[config.mk]
export PLATFORM = ihp-sg13g2
export DESIGN_NAME = prog_loader_flat
export DESIGN_NICKNAME = d
export VERILOG_FILES = /design/src/rtl/prog_loader_if.sv /design/src/rtl/prog_loader.sv /design/src/flat_wrapper.sv
export SDC_FILE = /design/constraint.sdc
export NUM_CORES = 1
export LEC_CHECK = 0
export BUFFER_PORTS_ARGS = -buffer_cell sg13g2_buf_4
export CORE_ASPECT_RATIO = 0.9
export CORE_UTILIZATION = 50
export DETAILED_ROUTE_END_ITERATION = 8
export GPL_TIMING_DRIVEN = 0
export PLACE_DENSITY = 0.77
export SLEW_MARGIN = 10
export SYNTH_ARGS = -nofsm -noshare
export SYNTH_HDL_FRONTEND = slang
export SYNTH_SLANG_ARGS = --single-unit
[constraint.sdc]
create_clock -name clk -period 2.6 [get_ports clk]
set_clock_uncertainty 0.05 [all_clocks]
set_input_delay 0.26 -clock clk [delete_from_list [all_inputs] [get_ports clk]]
set_output_delay 0.26 -clock clk [all_outputs]
set_load 0.05 [all_outputs]
[src/rtl/prog_loader_if.sv]
// Loader/CPU-fetch bundle for prog_loader. The loader side drives beats and the
// fetch address; the slave side (prog_loader) returns ready, fetch data, run and count.
interface prog_loader_if #(
  parameter int ADDR_W = 4,
  parameter int DATA_W = 8
);
  logic              ld_valid;
  logic [DATA_W-1:0] ld_data;
  logic              ld_last;
  logic              ld_ready;
  logic              ld_restart;
  logic [ADDR_W-1:0] cpu_addr;
  logic [DATA_W-1:0] cpu_data;
  logic              cpu_run;
  logic [ADDR_W:0]   ld_count;

  modport master (
    output ld_valid, ld_data, ld_last, ld_restart, cpu_addr,
    input  ld_ready, cpu_data, cpu_run, ld_count
  );

  modport slave (
    input  ld_valid, ld_data, ld_last, ld_restart, cpu_addr,
    output ld_ready, cpu_data, cpu_run, ld_count
  );
endinterface

[src/rtl/prog_loader.sv]
// Program loader: streams words into a small program memory, then releases the
// CPU. Unwritten words read as NOP_WORD; a restart or reset discards the program.
module prog_loader #(
  parameter int                 ADDR_W   = 4,
  parameter int                 DATA_W   = 8,
  parameter logic [DATA_W-1:0]  NOP_WORD = '0
) (
  input  logic          clk,
  input  logic          n_reset,
  prog_loader_if.slave  bus
);

  localparam int                DEPTH   = 2 ** ADDR_W;
  localparam logic [ADDR_W-1:0] PTR_MAX = ADDR_W'(DEPTH - 1);

  typedef enum logic {S_LOAD, S_RUN} state_t;

  state_t              state;
  state_t              state_nxt;
  logic [ADDR_W-1:0]   wr_ptr;
  logic [ADDR_W:0]     cnt;
  logic [DEPTH-1:0]    vbits;
  logic                run_q;
  logic                ready;
  logic                accept;
  logic                last_beat;
  logic [DATA_W-1:0]   mem [DEPTH];

  // State register
  always_ff @(posedge clk) begin
    if (n_reset) begin
      state <= S_LOAD;
      run_q <= 1'b0;
    end else begin
      state <= state_nxt;
      run_q <= (state_nxt == S_RUN);
    end
  end

  // Next-state logic: restart dominates, otherwise the final beat starts RUN
  always_comb begin
    state_nxt = state;
    if (bus.ld_restart) begin
      state_nxt = S_LOAD;
    end else if (last_beat) begin
      state_nxt = S_RUN;
    end
  end

  // Output / handshake logic; ready is held low while reset is asserted
  always_comb begin
    ready     = 1'b0;
    accept    = 1'b0;
    last_beat = 1'b0;
    if (!n_reset && (state == S_LOAD) && !bus.ld_restart) begin
      ready = 1'b1;
    end
    accept = ready && bus.ld_valid;
    if (accept && (bus.ld_last || (wr_ptr == PTR_MAX))) begin
      last_beat = 1'b1;
    end
  end

  // Write pointer, count and per-word valid bits; the pointer saturates so it never wraps
  always_ff @(posedge clk) begin
    if (n_reset || bus.ld_restart) begin
      wr_ptr <= '0;
      cnt    <= '0;
      vbits  <= '0;
    end else if (accept) begin
      vbits[wr_ptr] <= 1'b1;
      cnt           <= cnt + 1'b1;
      if (wr_ptr != PTR_MAX) begin
        wr_ptr <= wr_ptr + 1'b1;
      end
    end
  end

  // Storage is not reset; the valid bits alone decide what the CPU sees
  always_ff @(posedge clk) begin
    if (accept) begin
      mem[wr_ptr] <= bus.ld_data;
    end
  end

  assign bus.ld_ready = ready;
  assign bus.cpu_run  = run_q;
  assign bus.ld_count = cnt;
  assign bus.cpu_data = vbits[bus.cpu_addr] ? mem[bus.cpu_addr] : NOP_WORD;

endmodule

[src/flat_wrapper.sv]
// flat-port wrapper written by rule: the top's interface ports become plain ports
module prog_loader_flat 
#(
  parameter int                 ADDR_W   = 4,
  parameter int                 DATA_W   = 8,
  parameter logic [DATA_W-1:0]  NOP_WORD = '0
)
  (clk, n_reset, bus_ld_valid, bus_ld_data, bus_ld_last, bus_ld_restart, bus_cpu_addr, bus_ld_ready, bus_cpu_data, bus_cpu_run, bus_ld_count);
  prog_loader_if #(.ADDR_W(ADDR_W), .DATA_W(DATA_W)) bus_i ();
  input  logic clk;
  input  logic n_reset;
  input wire logic [$bits(bus_i.ld_valid)-1:0] bus_ld_valid;
  input wire logic [$bits(bus_i.ld_data)-1:0] bus_ld_data;
  input wire logic [$bits(bus_i.ld_last)-1:0] bus_ld_last;
  input wire logic [$bits(bus_i.ld_restart)-1:0] bus_ld_restart;
  input wire logic [$bits(bus_i.cpu_addr)-1:0] bus_cpu_addr;
  output wire logic [$bits(bus_i.ld_ready)-1:0] bus_ld_ready;
  output wire logic [$bits(bus_i.cpu_data)-1:0] bus_cpu_data;
  output wire logic [$bits(bus_i.cpu_run)-1:0] bus_cpu_run;
  output wire logic [$bits(bus_i.ld_count)-1:0] bus_ld_count;
  assign bus_i.ld_valid = bus_ld_valid;
  assign bus_i.ld_data = bus_ld_data;
  assign bus_i.ld_last = bus_ld_last;
  assign bus_i.ld_restart = bus_ld_restart;
  assign bus_i.cpu_addr = bus_cpu_addr;
  assign bus_ld_ready = bus_i.ld_ready;
  assign bus_cpu_data = bus_i.cpu_data;
  assign bus_cpu_run = bus_i.cpu_run;
  assign bus_ld_count = bus_i.ld_count;
  prog_loader #(.ADDR_W(ADDR_W), .DATA_W(DATA_W), .NOP_WORD(NOP_WORD)) u_core (.clk(clk), .n_reset(n_reset), .bus(bus_i));
endmodule
==> impl_metrics.tcl <==
set metrics [dict create \
    status "finished with violations" \
    violations "max-fanout violations" \
    fp.coreArea_mm2 0.0256 \
    muxShareOfSynthArea_pct 28.4 \
    final-seq-area_mm2 0.00754 \
    grt_pass1_vias 5081 \
    rsz0062_at_grt "false" \
    ys_seq_elements 154 \
    start_util_pct 50.8 \
    cts.sinks 154 \
    maxCapViolCount 0 \
    rows 40 \
    syn_inst 508 \
    fin_area_mm2 0.0162 \
    drive_gt1_share_pct 13.4 \
    wl_metal4_um 941 \
    vias_per_cell 6.17 \
    end_kind "primary output" \
    finalCritPeriodShare_pct 86.6 \
    post_cts_resized 0 \
    die_h_um 188 \
    synth.most_common_cell "dfrbpq_1" \
    top_usage_layer "Metal2" \
    wl_metal2_um 14000 \
    critPathKind "input pin to primary output" \
    start_kind "input pin" \
    maxSlewHeadroom_pct 79.2 \
    ys_warn_count 1 \
    tap_cells 0 \
    tightest_slew_ps 523 \
    power.leakage_nw 703 \
    firstDrtPassIters 5 \
    fmax_mhz 444 \
    setup_ws_ps 350 \
    synth_xor_area_share_pct 0.446 \
    place.gp.congestion 0.468 \
    areaGrowthSynthToFinish_pct 24.6 \
    num_vias 4777 \
    drt-initial-drc-count 336 \
    antenna_found_initial 0 \
    wl_per_cell_um 34.5 \
    grt_usage_pct 9.53 \
    finalSetupTns_ps 0 \
    dp_hpwl_um 19200 \
    synth_comb_area_leader "multiplexers" \
    hold_path_depth 3 \
    routed-wl-metal3_um 11800 \
    place_ws_ps 326 \
    cts_buffer_depth 3 \
    drv_slew 0 \
    cp.required_ps 2290 \
    clkTransAtPathRegs_ps 20 \
    worstPathArrival_ps 1940 \
    crit_slowest_cell "buf_1" \
    grt_max_degree 17 \
    cts-htree-levels 5 \
    multi_input_area_mm2 0.00486 \
    io_pins 32 \
    synth-simple-area-share_pct 5.28 \
    drv_fanout 1 \
    path_cells "buf_4 -> buf_1 -> buf_4 -> buf_1 -> mux4_1 -> a22oi_1 -> a21oi_1 -> buf_4" \
    synth_compound_area_share_pct 3.24 \
    synth_top_flop_cell "dfrbpq_1" \
    crit_top_cell "buf_4" \
    ys_types 29 \
    antennaDiodeCount 0 \
    grt_overflow 0 \
    fillers 1177 \
    postRouteAntennaNets 0 \
    grt_use_metal4_pct 0 \
    regToRegStartpoint "u_core.state" \
    hold_viol 0 \
    grt_pass1_wl_um 40000 \
    grt_use_metal3_pct 15.2 \
    fin_util_pct 63.3 \
    yosysTopAreaCell "dfrbpq_1" \
    cts_tree "built" \
    worst_path_largest_cell_delay_ps 420 \
    syn_area_mm2 0.0130 \
    r2r_slack_ps 910 \
    postCtsSetupRepairBufs 0 \
    die_x_um 205 \
    worst_hold_path.endpoint "u_core.state" \
    synthDominantCellAreaShare_pct 58.0 \
    path_max_fanout 8 \
    clock-root-buffer "buf_8" \
    place_area_mm2 0.0147 \
    setup_viol 0 \
    insertion_delay_ps 370 \
    ir_drop_mv 8.11 \
    yosys-top-cells-area "dfrbpq_1 58%, mux2_1 18%, mux4_1 11%, buf_4 1.9%, a21oi_1 1.5%" \
    port_buffers 19 \
    grt_use_metal2_pct 23.8 \
    seq_area_frac_synth_pct 58.0 \
    min_period_ps 2250 \
    fin_nets 787 \
    synth_common_cells "154 x dfrbpq_1, 128 x mux2_1, 36 x mux4_1" \
    r2r_end "u_core.mem[2][3]" \
    wl_um 26700 \
    hold_class "input pin to register" \
    avgSynthCellArea_um2 25.6 \
    dieArea_mm2 0.0386 \
    drc 0 \
    rr_worst_depth 8 \
    cts_hold_buf 0 \
    cts_buffers 49 \
    hp-start "bus_ld_valid" \
    power_density_mw_per_mm2 381 \
]
flip-flops by register name, summed over array words and instances (netlist names):
register,count
u_core.bus.ld_count,5
u_core.state,1
u_core.vbits,16
u_core.wr_ptr,4
u_core.mem,128
cell families (layout without fill, tap and decap cells):
logic type | after synthesis | in the layout
compound gates | 43 | 43
xor+xnor | 4 | 4
buf+inv | 65 | 178
flops | 154 | 154
mux | 164 | 164
other cells | 1 | 154
simple gates | 77 | 77
worst max-delay path: cells and delay by family:
kind | cells | cell delay (ps)
multiplexers | 1 | 360
buffers and inverters | 5 | 1080
AO/OA/AOI/OAI | 2 | 220
layout make-up:
class / instances / area share (%)
plain buffers: 53 / 3.31
clock buffers: 49 / 9.27
clock inverters: 6 / 0.201
inverters: 12 / 0.403
multi-input cells: 288 / 30.0
flip-flops and latches: 154 / 46.5
tie cells: 154 / 6.89
repair buffers: 58 / 3.44
worst max path at each step:
stage | from | end | slack [ps] | depth (start not counted)
after global routing | bus_cpu_addr[2] | bus_cpu_data[5] | 250 | 8
after global placement | bus_cpu_addr[3] | bus_cpu_data[1] | 830 | 7
after floorplan | bus_cpu_addr[1] | bus_cpu_data[0] | 1110 | 6
final | bus_cpu_addr[2] | bus_cpu_data[5] | 350 | 8
after detailed placement | bus_cpu_addr[2] | bus_cpu_data[5] | 330 | 8
after CTS | bus_cpu_addr[2] | bus_cpu_data[1] | 340 | 8
metrics by stage:
step	total power, mW	hold slack [ps]	cells
after floorplan	3.50	217	661
after global placement	3.55	230	680
after detailed placement	3.57	232	719
after CTS	6.19	9.00	774
after global routing	6.34	28.2	774
final	6.19	32.5	774
layout by cell type, fill, tap and decap left out, types with 18 or more instances in the layout:
cell type / count
mux2_1: 128
tiehi: 154
a21oi_1: 22
a22oi_1: 18
dfrbpq_1: 154
buf_4: 36
inv_1: 18
mux4_1: 36
nor2_1: 24
buf_8: 33
buf_1: 59
report_power, final:
group / total (mW) / internal [mW] / switching [mW]
logic: 0.239 / 0.120 / 0.120
clock network: 2.64 / 1.83 / 0.807
registers: 3.31 / 3.29 / 0.0220
routing by layer:
metal	share of wire [%]	up-vias
Metal5	0.049	-
Metal3	44	144
Metal1	-	2379
Metal4	3.5	3
Metal2	52	2251
Power figures use the tool's default switching activity.
